<file path="config.mk">
export PLATFORM = asap7
export DESIGN_NAME = layer_compositor
export DESIGN_NICKNAME = d
export VERILOG_FILES = /design/src/rtl/layer_compositor.sv
export SDC_FILE = /design/constraint.sdc
export NUM_CORES = 1
export LEC_CHECK = 0
export ABC_AREA = 1
export BUFFER_PORTS_ARGS = -buffer_cell BUFx2_ASAP7_75t_R
export CORE_AREA = 2.5 2.5 14.9 15.1
export CORNER = BC
export CTS_CLUSTER_DIAMETER = 40
export CTS_CLUSTER_SIZE = 8
export DETAILED_ROUTE_END_ITERATION = 8
export DIE_AREA = 0 0 17.4 17.6
export GPL_TIMING_DRIVEN = 1
export HOLD_SLACK_MARGIN = 12.0
export PLACE_DENSITY = 0.71
export SYNTH_ARGS = -nofsm -noshare
export SYNTH_HDL_FRONTEND = slang
export SYNTH_SLANG_ARGS = --single-unit
</file>
<file path="constraint.sdc">
# times in ps, capacitances in fF
create_clock -name clk -period 230 [get_ports clk]
set_clock_uncertainty 5 [all_clocks]
set_input_delay 11.5 -clock clk [delete_from_list [all_inputs] [get_ports clk]]
set_output_delay 11.5 -clock clk [all_outputs]
set_load 2 [all_outputs]
</file>
<file path="src/rtl/layer_compositor.sv">
// layer_compositor
//   Merges NUM_LAYERS sprite layers over a background with fixed priority
//   (layer 0 highest), owns the START/PLAY/END screen-mode FSM, blinks the
//   player layer (layer 0) after a hit and drives a registered pixel.
//
// Optional build macro: COLOR_KEY_EN
//   Defined   - a layer whose colour equals KEY_COLOR counts as uncovered.
//   Undefined - layer_en alone decides coverage (no key comparators).
//
// Ports:
//   clk            pixel clock
//   rst            synchronous active-high reset
//   frame_start    one-cycle pulse at pixel (0,0)
//   layer_en       per-layer coverage flags
//   layer_rgb      packed layer colours, layer i = [i*RGB_W +: RGB_W]
//   background_rgb background pixel used in PLAY
//   start_rgb      start-screen pixel
//   end_rgb        game-over pixel
//   start_req      start / restart request (level or pulse)
//   player_dead    player health reached zero
//   hit_pulse      one-cycle pulse, player took damage
//   rgb_out        composited pixel, two clocks after the inputs
//   mode           current screen: 0 START, 1 PLAY, 2 END
//   flashing       high while the flash counter is non-zero

module layer_compositor #(
    parameter int unsigned      NUM_LAYERS   = 8,
    parameter int unsigned      RGB_W        = 12,
    parameter logic [RGB_W-1:0] KEY_COLOR    = '0,
    parameter logic [5:0]       FLASH_FRAMES = 6'd32,
    parameter int unsigned      BLINK_BIT    = 2
) (
    input  logic                        clk,
    input  logic                        rst,
    input  logic                        frame_start,
    input  logic [NUM_LAYERS-1:0]       layer_en,
    input  logic [NUM_LAYERS*RGB_W-1:0] layer_rgb,
    input  logic [RGB_W-1:0]            background_rgb,
    input  logic [RGB_W-1:0]            start_rgb,
    input  logic [RGB_W-1:0]            end_rgb,
    input  logic                        start_req,
    input  logic                        player_dead,
    input  logic                        hit_pulse,
    output logic [RGB_W-1:0]            rgb_out,
    output logic [1:0]                  mode,
    output logic                        flashing
);

    typedef enum logic [1:0] {
        MODE_START = 2'd0,
        MODE_PLAY  = 2'd1,
        MODE_END   = 2'd2
    } mode_e;

    mode_e            state_q, state_d;
    logic             pend_q, pend_d;
    logic [5:0]       cnt_q, cnt_d;
    logic             flashing_q;

    // Stage 1 registers
    logic             hit_valid_q;
    logic [RGB_W-1:0] sel_rgb_q;
    mode_e            s1_mode_q;
    logic [RGB_W-1:0] s1_bg_q, s1_start_q, s1_end_q;

    // Stage 2 register
    logic [RGB_W-1:0] rgb_q, rgb_d;

    logic [NUM_LAYERS-1:0] eff_en;
    logic                  hit_valid_d;
    logic [RGB_W-1:0]      sel_rgb_d;

    // Mode FSM: a request may arrive any time; it is held in pend until the
    // next frame_start, and a request coinciding with frame_start acts at once.
    always_comb begin
        state_d = state_q;
        pend_d  = pend_q;
        case (state_q)
            MODE_START: begin
                if (start_req) pend_d = 1'b1;
                if (frame_start && pend_d) begin
                    state_d = MODE_PLAY;
                    pend_d  = 1'b0;
                end
            end
            MODE_PLAY: begin
                if (player_dead) pend_d = 1'b1;
                if (frame_start && pend_d) begin
                    state_d = MODE_END;
                    pend_d  = 1'b0;
                end
            end
            MODE_END: begin
                if (start_req) pend_d = 1'b1;
                if (frame_start && pend_d) begin
                    state_d = MODE_START;
                    pend_d  = 1'b0;
                end
            end
            default: begin
                state_d = MODE_START;
                pend_d  = 1'b0;
            end
        endcase
    end

    // Flash counter: mode change clears, hit reload beats the frame decrement.
    always_comb begin
        cnt_d = cnt_q;
        if (state_d != state_q) begin
            cnt_d = '0;
        end else if (hit_pulse && state_q == MODE_PLAY) begin
            cnt_d = FLASH_FRAMES;
        end else if (frame_start && cnt_q != '0) begin
            cnt_d = cnt_q - 6'd1;
        end
    end

    // Effective coverage; layer 0 is blanked during the "off" half of the blink.
    always_comb begin
        eff_en = layer_en;
`ifdef COLOR_KEY_EN
        for (int unsigned i = 0; i < NUM_LAYERS; i++) begin
            if (layer_rgb[i*RGB_W +: RGB_W] == KEY_COLOR) eff_en[i] = 1'b0;
        end
`endif
        if (flashing_q && cnt_q[BLINK_BIT]) eff_en[0] = 1'b0;
    end

    // Priority encoder: first (lowest-index) covered layer wins.
    always_comb begin
        hit_valid_d = 1'b0;
        sel_rgb_d   = '0;
        for (int unsigned i = 0; i < NUM_LAYERS; i++) begin
            if (eff_en[i] && !hit_valid_d) begin
                hit_valid_d = 1'b1;
                sel_rgb_d   = layer_rgb[i*RGB_W +: RGB_W];
            end
        end
    end

    always_comb begin
        rgb_d = '0;
        case (s1_mode_q)
            MODE_START: rgb_d = s1_start_q;
            MODE_END:   rgb_d = s1_end_q;
            MODE_PLAY:  rgb_d = hit_valid_q ? sel_rgb_q : s1_bg_q;
            default:    rgb_d = '0;
        endcase
    end

    always_ff @(posedge clk) begin
        if (rst) begin
            state_q     <= MODE_START;
            pend_q      <= 1'b0;
            cnt_q       <= '0;
            flashing_q  <= 1'b0;
            hit_valid_q <= 1'b0;
            sel_rgb_q   <= '0;
            s1_mode_q   <= MODE_START;
            s1_bg_q     <= '0;
            s1_start_q  <= '0;
            s1_end_q    <= '0;
            rgb_q       <= '0;
        end else begin
            state_q     <= state_d;
            pend_q      <= pend_d;
            cnt_q       <= cnt_d;
            flashing_q  <= (cnt_d != '0);
            hit_valid_q <= hit_valid_d;
            sel_rgb_q   <= sel_rgb_d;
            // Next mode, so the first pixel of a new frame uses the new screen.
            s1_mode_q   <= state_d;
            s1_bg_q     <= background_rgb;
            s1_start_q  <= start_rgb;
            s1_end_q    <= end_rgb;
            rgb_q       <= rgb_d;
        end
    end

    assign rgb_out  = rgb_q;
    assign mode     = state_q;
    assign flashing = flashing_q;

endmodule
</file>
==> results.sh, run 1 <==
export IMPL_status="finished clean"
export IMPL_slew_violations=0
export IMPL_drive_gt1_frac=0.581
export IMPL_finalNetCount=1071
export IMPL_cts_buffers=9
export IMPL_setup_viol=0
export IMPL_yosys_area_top_type="DFFHQNx1"
export IMPL_routedWlPerCell_um=1.82
export IMPL_syn_inst=488
export IMPL_dr_first_iter_drc_count=60
export IMPL_first_pass_iters=4
export IMPL_totalWireLength_um=1860
export IMPL_cap_violations=0
export IMPL_timing_final_crit_share=0.963
export IMPL_root_buffer="BUFx4"
export IMPL_min_delay_path_class="primary input to flip-flop"
export IMPL_whs_ps=11.2
export IMPL_die_width_um=17.4
export IMPL_fin_total_pwr_w=0.00129
export IMPL_grt_pass1_vias=4965
export IMPL_path_common_cell="BUFx2"
export IMPL_critPathMaxFanout=13
export IMPL_cts_tree="done"
export IMPL_io_pins=161
export IMPL_slowest_delay_ps=42
export IMPL_cts_setup_buffers=0
export IMPL_period_needed_ps=221
export IMPL_rows=45
export IMPL_seq_area_frac_synth=0.342
export IMPL_area_delta_synth_final_pct=59.2
export IMPL_gr_total_overflow=0
export IMPL_cpMaxStageDelayCell="DFFHQNx1"
export IMPL_ys_warn_count=1
export IMPL_instances_no_fill=1019
export IMPL_insertedDiodeCount=0
export IMPL_netlist_area_leader_share=0.342
export IMPL_synth_area_um2=60.5
export IMPL_hold_viol_final=0
export IMPL_clockBufferDepth=2
export IMPL_grt_usage=0.0655
export IMPL_synth_distinct_cells=27
export IMPL_ant_nets=0
export IMPL_grt_pass1_wl_um=2540
export IMPL_fin_tns_setup_ps=0
export IMPL_cp_arrival_ps=255
export IMPL_p_leak_nw=59.6
export IMPL_clkSlewWorstSetupHoldPaths_ps=17
export IMPL_most_common_layout_cells="BUFx2, DFFHQNx1, NAND2x1, NOR2x1, INVx1"
export IMPL_syn_nets=634
export IMPL_fmax_mhz=4520
export IMPL_ir_worst_vdd_v=0.00390
export IMPL_synthTopCellsByArea="DFFHQNx1, NAND3x1, NAND2x1"
export IMPL_utilization=0.643
export IMPL_worst_pin_slew_ps=99.4
export IMPL_drc=0
export IMPL_worstSkewPairLatency_ps=47
export IMPL_clock_sinks=71
export IMPL_path_cells="OAI21x1 > NAND3x2 > NOR3x2 > AND3x1 > BUFx3 > NAND3x1 > BUFx2 > AOI21x1 > BUFx2"
export IMPL_io_buffers=160
export IMPL_core_area_um2=150
export IMPL_dp_cells=717
export IMPL_critPathRequiredTime_ps=263
export IMPL_initial_core_util=0.404
export IMPL_dp_hpwl_um=1330
export IMPL_vias_per_cell=5.49
export IMPL_rsz0062_at_grt="no"
export IMPL_path_class="flip-flop to flip-flop"
export IMPL_final_common_cell="BUFx2"
export IMPL_synth_avg_cell_area_um2=0.124
export IMPL_synth_seq_cells=71
export IMPL_p_per_area_nw_per_um2=13400
export IMPL_dieArea_um2=306
export IMPL_die_height_um=17.6
export IMPL_start_kind="flip-flop"
export IMPL_grt_max_degree=33
export IMPL_htree_levels=3
export IMPL_relSlewSlack=0.689
export IMPL_setup_worst_path_end_class="flip-flop"
export IMPL_fillCellCount=708
export IMPL_gp_congestion=0.536
export IMPL_cts_resized=0
export IMPL_vias=5595
logic make-up (layout without fill, tap and decap cells):
group	after synthesis	count (layout)	synth area share
xor gates and xnor gates	4	4	0.0106
buffers and inverters	93	534	0.0897
AOI/OAI and AO/OA	82	82	0.153
DFF	71	71	0.342
and+or+nand+nor	238	238	0.404
critical path, delay by kind of cell (launching register included):
kind                   cells  cell delay (ps)
DFF                        1               42
AOI/OAI and AO/OA          2               33
and+or+nand+nor            4               69
buffers and inverters      3               60
synth_stat cells:
library cell / count
AND2x2: 44
AND3x1: 3
AND4x1: 12
AO21x1: 27
AO32x1: 1
AOI211x1: 2
AOI21x1: 31
BUFx2: 23
BUFx3: 6
BUFx6f: 4
DFFHQNx1: 71
INVx1: 59
INVx2: 1
NAND2x1: 69
NAND3x1: 39
NAND3x2: 1
NOR2x1: 65
NOR2x2: 1
NOR3x1: 2
NOR3x2: 1
OA21x2: 1
OA22x2: 12
OAI21x1: 7
OAI22x1: 1
OR2x2: 1
XNOR2x2: 2
XOR2x2: 2
sequential cells by signal, summed over array words and instances (netlist names), 2 cells and up:
register	cells
sel_rgb_q	12
rgb_out	12
s1_bg_q	12
s1_start_q	12
s1_end_q	12
s1_mode_q	2
cnt_q	6
per-stage QoR:
stage / instance area (um^2) / setup WS, ps
CTS: 86.3 / 9.57
finish: 96.3 / 8.61
global route: 96.3 / 0.405
detailed placement: 73.1 / 17.8
floorplan: 60.5 / 23.3
global placement: 73.1 / 22.9
power breakdown:
| group | leakage [nW] | switching, W | internal (W) |
|---|---|---|---|
| Clock | 1.96 | 0.000165 | 0.000254 |
| Sequential | 11.4 | 0.0000124 | 0.000493 |
| Combinational | 46.2 | 0.000166 | 0.000197 |
| Total | 59.6 | 0.000343 | 0.000944 |
layer usage:
layer | wire [um] | global-route usage
M2 | 621 | 0.115
M5 | 87 | 0.0243
M4 | 330 | 0.0706
M6 | 0 | 0
M3 | 820 | 0.116
M7 | 0 | 0
path summary, 6_finish.rpt:
kind / startpoint / to / slack (ps) / depth (start not counted)
worst max-delay path: flashing / sel_rgb_q[2] / 9 / 9
worst min-delay path: layer_rgb[27] / sel_rgb_q[3] / 11 / 9
worst min register to register: s1_bg_q[4] / rgb_out[4] / 36 / 2
worst max register to register: flashing / sel_rgb_q[2] / 9 / 9
repair_timing:
action / 4_1_cts / 5_1_grt
endpoints found under the setup margin: 0 / 1
hold buffers: 150 / 137
hold endpoints to repair: 67 / 67
cell type report:
type / instances / area [um^2] / share of cell area
repair buffers: 459 / 33.7 / 0.350
clock buffers: 15 / 2.25 / 0.0233
flip-flops and latches: 71 / 20.7 / 0.215
multi-input cells: 324 / 34.4 / 0.357
well taps: 90 / 2.62 / 0.0273
inverters: 60 / 2.64 / 0.0274
No activity file was read; power rests on OpenSTA's default activity.
==> run 2: changes to the inputs <==
Settings changed: CORE_AREA 2.5 2.5 14.9 15.1 to 2.5 2.5 13.4 13.6, DIE_AREA 0 0 17.4 17.6 to 0 0 15.9 16.1, PLACE_DENSITY 0.71 to 0.86.
==> run 2 against run 1 <==
  * Non-clock buffer count up 3
  * First-iteration DRC count increased by 110%
  * Cell area decreased by 0.68%
  * Sequential power about the same
  * Final cell count is 0.88% lower
  * Combinational power up 4%
  * Worst setup slack got worse by 2.3 ps
  * Largest cell class unchanged
  * Die area shrank 16%
  * Via count grew 6.4%
  * Global-route usage up 1.4 points
  * Worst hold slack gained 1.1 ps
  * Sequential cell count stayed put
==> results.sh, run 2 (synthesis results as in run 1) <==
export IMPL_relSlewSlack=0.687
export IMPL_clkSlewWorstSetupHoldPaths_ps=16
export IMPL_vias_per_cell=5.89
export IMPL_path_class="flip-flop to flip-flop"
export IMPL_die_height_um=16.1
export IMPL_most_common_layout_cells="BUFx2, DFFHQNx1, NAND2x1, NOR2x1, INVx1"
export IMPL_clockBufferDepth=2
export IMPL_drive_gt1_frac=0.583
export IMPL_critPathMaxFanout=12
export IMPL_setup_worst_path_end_class="flip-flop"
export IMPL_min_delay_path_class="primary input to flip-flop"
export IMPL_whs_ps=12.3
export IMPL_hold_viol_final=0
export IMPL_worstSkewPairLatency_ps=46
export IMPL_finalNetCount=1074
export IMPL_io_buffers=160
export IMPL_worst_pin_slew_ps=100
export IMPL_fmax_mhz=4470
export IMPL_grt_pass1_wl_um=2580
export IMPL_grt_max_degree=23
export IMPL_gp_congestion=0.561
export IMPL_io_pins=161
export IMPL_rows=40
export IMPL_cp_arrival_ps=251
export IMPL_postPlaceCellArea_um2=72.8
export IMPL_insertedDiodeCount=0
export IMPL_p_leak_nw=58.3
export IMPL_clock_sinks=71
export IMPL_postLayoutCellArea_um2=95.6
export IMPL_area_delta_synth_final_pct=58.1
export IMPL_final_common_cell="BUFx2"
export IMPL_grt_util_m3=0.149
export IMPL_first_pass_iters=4
export IMPL_root_buffer="BUFx4"
export IMPL_setup_viol=0
export IMPL_cts_tree="done"
export IMPL_dieArea_um2=256
export IMPL_cts_buffers=9
export IMPL_dr_first_iter_drc_count=129
export IMPL_grt_usage=0.0792
export IMPL_die_width_um=15.9
export IMPL_slew_violations=0
export IMPL_grt_pass1_vias=5190
export IMPL_fin_total_pwr_w=0.00120
export IMPL_core_area_um2=117
export IMPL_rsz0062_at_grt="yes"
export IMPL_grt_busiest_layer="M3"
export IMPL_timing_final_crit_share=0.973
export IMPL_initial_core_util=0.516
export IMPL_ir_worst_vdd_v=0.00994
export IMPL_p_per_area_nw_per_um2=12600
export IMPL_gr_total_overflow=0
export IMPL_critPathRequiredTime_ps=258
export IMPL_totalWireLength_um=2110
export IMPL_utilization=0.816
export IMPL_vias=5951
export IMPL_grt_use_m2=0.128
export IMPL_drc=0
export IMPL_routedWlPerCell_um=2.09
export IMPL_cap_violations=0
export IMPL_htree_levels=3
export IMPL_m4_usage=0.0811
export IMPL_ant_nets=0
export IMPL_dp_hpwl_um=1320
export IMPL_period_needed_ps=224
export IMPL_status="finished clean"
export IMPL_start_kind="flip-flop"
## run 2: timing repair
action | in CTS | in global routing
hold buffers | 146 | 142
resized for setup | 0 | 1
endpoints found under the setup margin | 0 | 11
hold endpoints to repair | 55 | 51
setup buffers | 0 | 2
## run 2: final cells by class
cell class | count | area [um^2]
multi-input combinational | 324 | 34.4
timing repair buffer | 462 | 33.9
fill | 425 | 21.6
sequential | 71 | 20.7
inverter | 60 | 2.64
tap | 80 | 2.33
clock buffer | 13 | 1.57
## run 2: final timing paths
path	from	endpoint	slack, ps	cells past startpoint
worst max-delay path	flashing	sel_rgb_q[9]	6	10
worst max register to register	flashing	sel_rgb_q[9]	6	10
worst min register to register	s1_bg_q[1]	rgb_out[1]	36	2
worst min-delay path	layer_rgb[27]	sel_rgb_q[3]	12	9
## run 2: worst max-delay path, cell delays in order, from the launching register on
cell and delay (ps):
DFFHQNx1 42, OAI21x1 31, BUFx3 36, NAND3x1 13, NAND2x1 13, NOR2x1 12, NAND2x1 11, NOR2x1 11
NAND2x1 11, NOR2x1 9, AOI21x1 9
## run 2: where the power goes
part / switching [W] / internal (W) / leakage, nW
sequential: 0.0000124 / 0.000493 / 11.4
clock: 0.000150 / 0.000167 / 1.27
combinational: 0.000175 / 0.000203 / 45.6
## run 2: metal layers
layer / share of wire / routed length [um] / up-vias
M1: - / - / 2418
M2: 0.27 / 573 / 2956
M3: 0.49 / 1030 / 471
M4: 0.18 / 371 / 104
M5: 0.067 / 141 / 2
M6: 0 / 0 / 0
M7: 0 / 0 / -
## run 2: through the flow
stage	cells	TNS (ps)	worst slack, ps
finish	1010	0	6.32
global route	1010	-2.44	-2.44
CTS	866	0	6.00
detailed placement	707	0	8.42
global placement	707	0	12.1
floorplan	488	0	23.3
==> run 3: changes to the inputs <==
Settings changed: CORE_AREA 2.5 2.5 13.4 13.6 to 2.5 2.5 13.3 13.5, CTS_BUF_LIST set to BUFx2_ASAP7_75t_R, DIE_AREA 0 0 15.9 16.1 to 0 0 15.8 16, PLACE_DENSITY 0.86 to 0.88.
==> run 3 against run 2 <==
  * Die area shrank 1.2%
  * Routed wire length grew 4.7%
  * Sequential power is essentially flat
  * Clock power shrank 19%
  * Critical path depth is the same
  * Core utilization grew 2.6 points
  * Cell area grew 2.1%
  * Global-route usage is essentially flat
  * Sequential cell count is the same
  * Count of clock-buffer cells in the layout shrank 4
  * Worst setup slack gained 0.27 ps
  * Total power shrank 4.8%
==> results.sh, run 3 (synthesis results as in run 1) <==
export IMPL_pre_cts_ws_ps=18.7
export IMPL_utilization=0.841
export IMPL_cpMaxStageDelayCell="DFFHQNx1"
export IMPL_cap_violations=0
export IMPL_clockBufferDepth=2
export IMPL_cts_resized=0
export IMPL_path_class="flip-flop to flip-flop"
export IMPL_status="finished clean"
export IMPL_drive_gt1_frac=0.598
export IMPL_cp_arrival_ps=253
export IMPL_path_cells="OAI21x1 > NAND3x2 > NOR2x1 > BUFx3 > NAND2x1 > NAND2x1 > NOR2x1 > NAND2x1 > NOR2x1 > AOI21x1"
export IMPL_root_buffer="BUFx2"
export IMPL_fillCellCount=427
export IMPL_slowest_delay_ps=44
export IMPL_finalNetCount=1108
export IMPL_setup_worst_path_end_class="flip-flop"
export IMPL_grt_pass1_vias=5110
export IMPL_rows=40
export IMPL_p_comb_frac=0.334
export IMPL_start_kind="flip-flop"
export IMPL_clkSlewWorstSetupHoldPaths_ps=29
export IMPL_die_width_um=15.8
export IMPL_p_int_w=0.000769
export IMPL_postLayoutCellArea_um2=97.6
export IMPL_dieArea_um2=253
export IMPL_cts_buffers=9
export IMPL_power_share_sequential=0.440
export IMPL_drc=0
export IMPL_min_delay_path_class="primary input to flip-flop"
export IMPL_totalWireLength_um=2210
export IMPL_fin_total_pwr_w=0.00114
export IMPL_timing_final_crit_share=0.971
export IMPL_io_pins=161
export IMPL_cts_setup_buffers=0
export IMPL_critPathMaxFanout=12
export IMPL_vias_per_cell=5.98
export IMPL_ir_worst_vdd_v=0.00909
export IMPL_vias=6261
export IMPL_seq_area_um2=20.7
export IMPL_dr_first_iter_drc_count=102
export IMPL_insertedDiodeCount=0
export IMPL_rrSetupSlack_ps=7
export IMPL_final_common_cell="BUFx2"
export IMPL_cts_tree="done"
export IMPL_critPathRequiredTime_ps=259
export IMPL_worstSkewPairLatency_ps=48
export IMPL_whs_ps=13.2
export IMPL_gp_congestion=0.556
export IMPL_multiInputGateArea_um2=34.4
export IMPL_worst_pin_slew_ps=102
export IMPL_initial_core_util=0.521
export IMPL_first_pass_iters=4
export IMPL_dp_hpwl_um=1290
export IMPL_fmax_mhz=4480
export IMPL_grt_pass1_wl_um=2580
export IMPL_switchingPower_w=0.000374
export IMPL_setup_viol=0
export IMPL_htree_levels=3
export IMPL_p_per_area_nw_per_um2=11700
export IMPL_relSlewSlack=0.680
export IMPL_cp_top_family="simple AND/OR/NAND/NOR gates"
export IMPL_routedWlPerCell_um=2.11
export IMPL_die_height_um=16
export IMPL_cp_num_buf_inv=1
export IMPL_postPlaceCellArea_um2=72.8
export IMPL_period_needed_ps=223
export IMPL_grt_max_degree=33
export IMPL_p_clk_frac=0.225
export IMPL_area_delta_synth_final_pct=61.4
export IMPL_slew_violations=0
export IMPL_gr_total_overflow=0
export IMPL_hold_viol_final=0
export IMPL_swShare=0.327
export IMPL_clock_sinks=71
export IMPL_ant_nets=0
export IMPL_core_area_um2=116
export IMPL_most_common_layout_cells="BUFx2, DFFHQNx1, NAND2x1, NOR2x1, INVx1"
export IMPL_grt_usage=0.0789
export IMPL_p_leak_nw=60.3
export IMPL_worst_slack_ps=6.59
export IMPL_io_buffers=160
==> run 3: cell count changes in the layout (fill, tap and decap cells not counted), sizes merged <==
| cell | previous run | this run |
|---|---|---|
| BUF | 475 | 505 |
| INV | 60 | 67 |
==> run 3: cell type report <==
cell class / count / share of cell area
clock buffers: 9 / 0.00672
clock inverters: 7 / 0.00612
flip-flops and latches: 71 / 0.212
repair buffers: 496 / 0.372
multi-input cells: 324 / 0.352
inverters: 60 / 0.0270
well taps: 80 / 0.0239
==> run 3: worst register-to-register path, delay by kind of cell (launching register included) <==
kind / cells / stage delay, ps
DFF: 1 / 44
AOI/OAI and AO/OA: 2 / 36
and+or+nand+nor: 7 / 100
buffers and inverters: 1 / 25
==> run 3: path summary, 6_finish.rpt <==
check / start / endpoint / cells past startpoint
worst min register to register: s1_bg_q[8] / rgb_out[8] / 2
worst min-delay path: layer_rgb[94] / sel_rgb_q[10] / 6
worst max-delay path: cnt_q[2] / sel_rgb_q[10] / 10
worst max register to register: cnt_q[2] / sel_rgb_q[10] / 10
==> run 3: routing by layer <==
metal	vias to the layer above	wire [um]	GRT usage
M7	-	0	0
M2	3166	606	0.127
M4	105	370	0.0836
M1	2489	-	-
M5	0	128	0.0283
M6	0	0	0
M3	501	1110	0.152
==> run 3: repair_timing <==
item	in CTS	in global routing
endpoints found under the hold margin	71	54
hold buffers	148	175
setup endpoints to repair	0	0
==> run 3: metrics by stage <==
stage               TNS, ps  instances
floorplan                 0        488
global placement          0        708
detailed placement        0        708
CTS                       0        872
global route          -2.36       1047
finish                    0       1047
==> run 3: power by group through the flow <==
stage	Sequential [W]	Clock, W	Combinational (W)
2_1_floorplan	0.000518	0	0.000180
4_1_cts	0.000503	0.000258	0.000309
3_3_place_gp	0.000520	0	0.000254
6_report	0.000504	0.000258	0.000382
3_5_place_dp	0.000520	0	0.000258
5_1_grt	0.000505	0.000273	0.000396
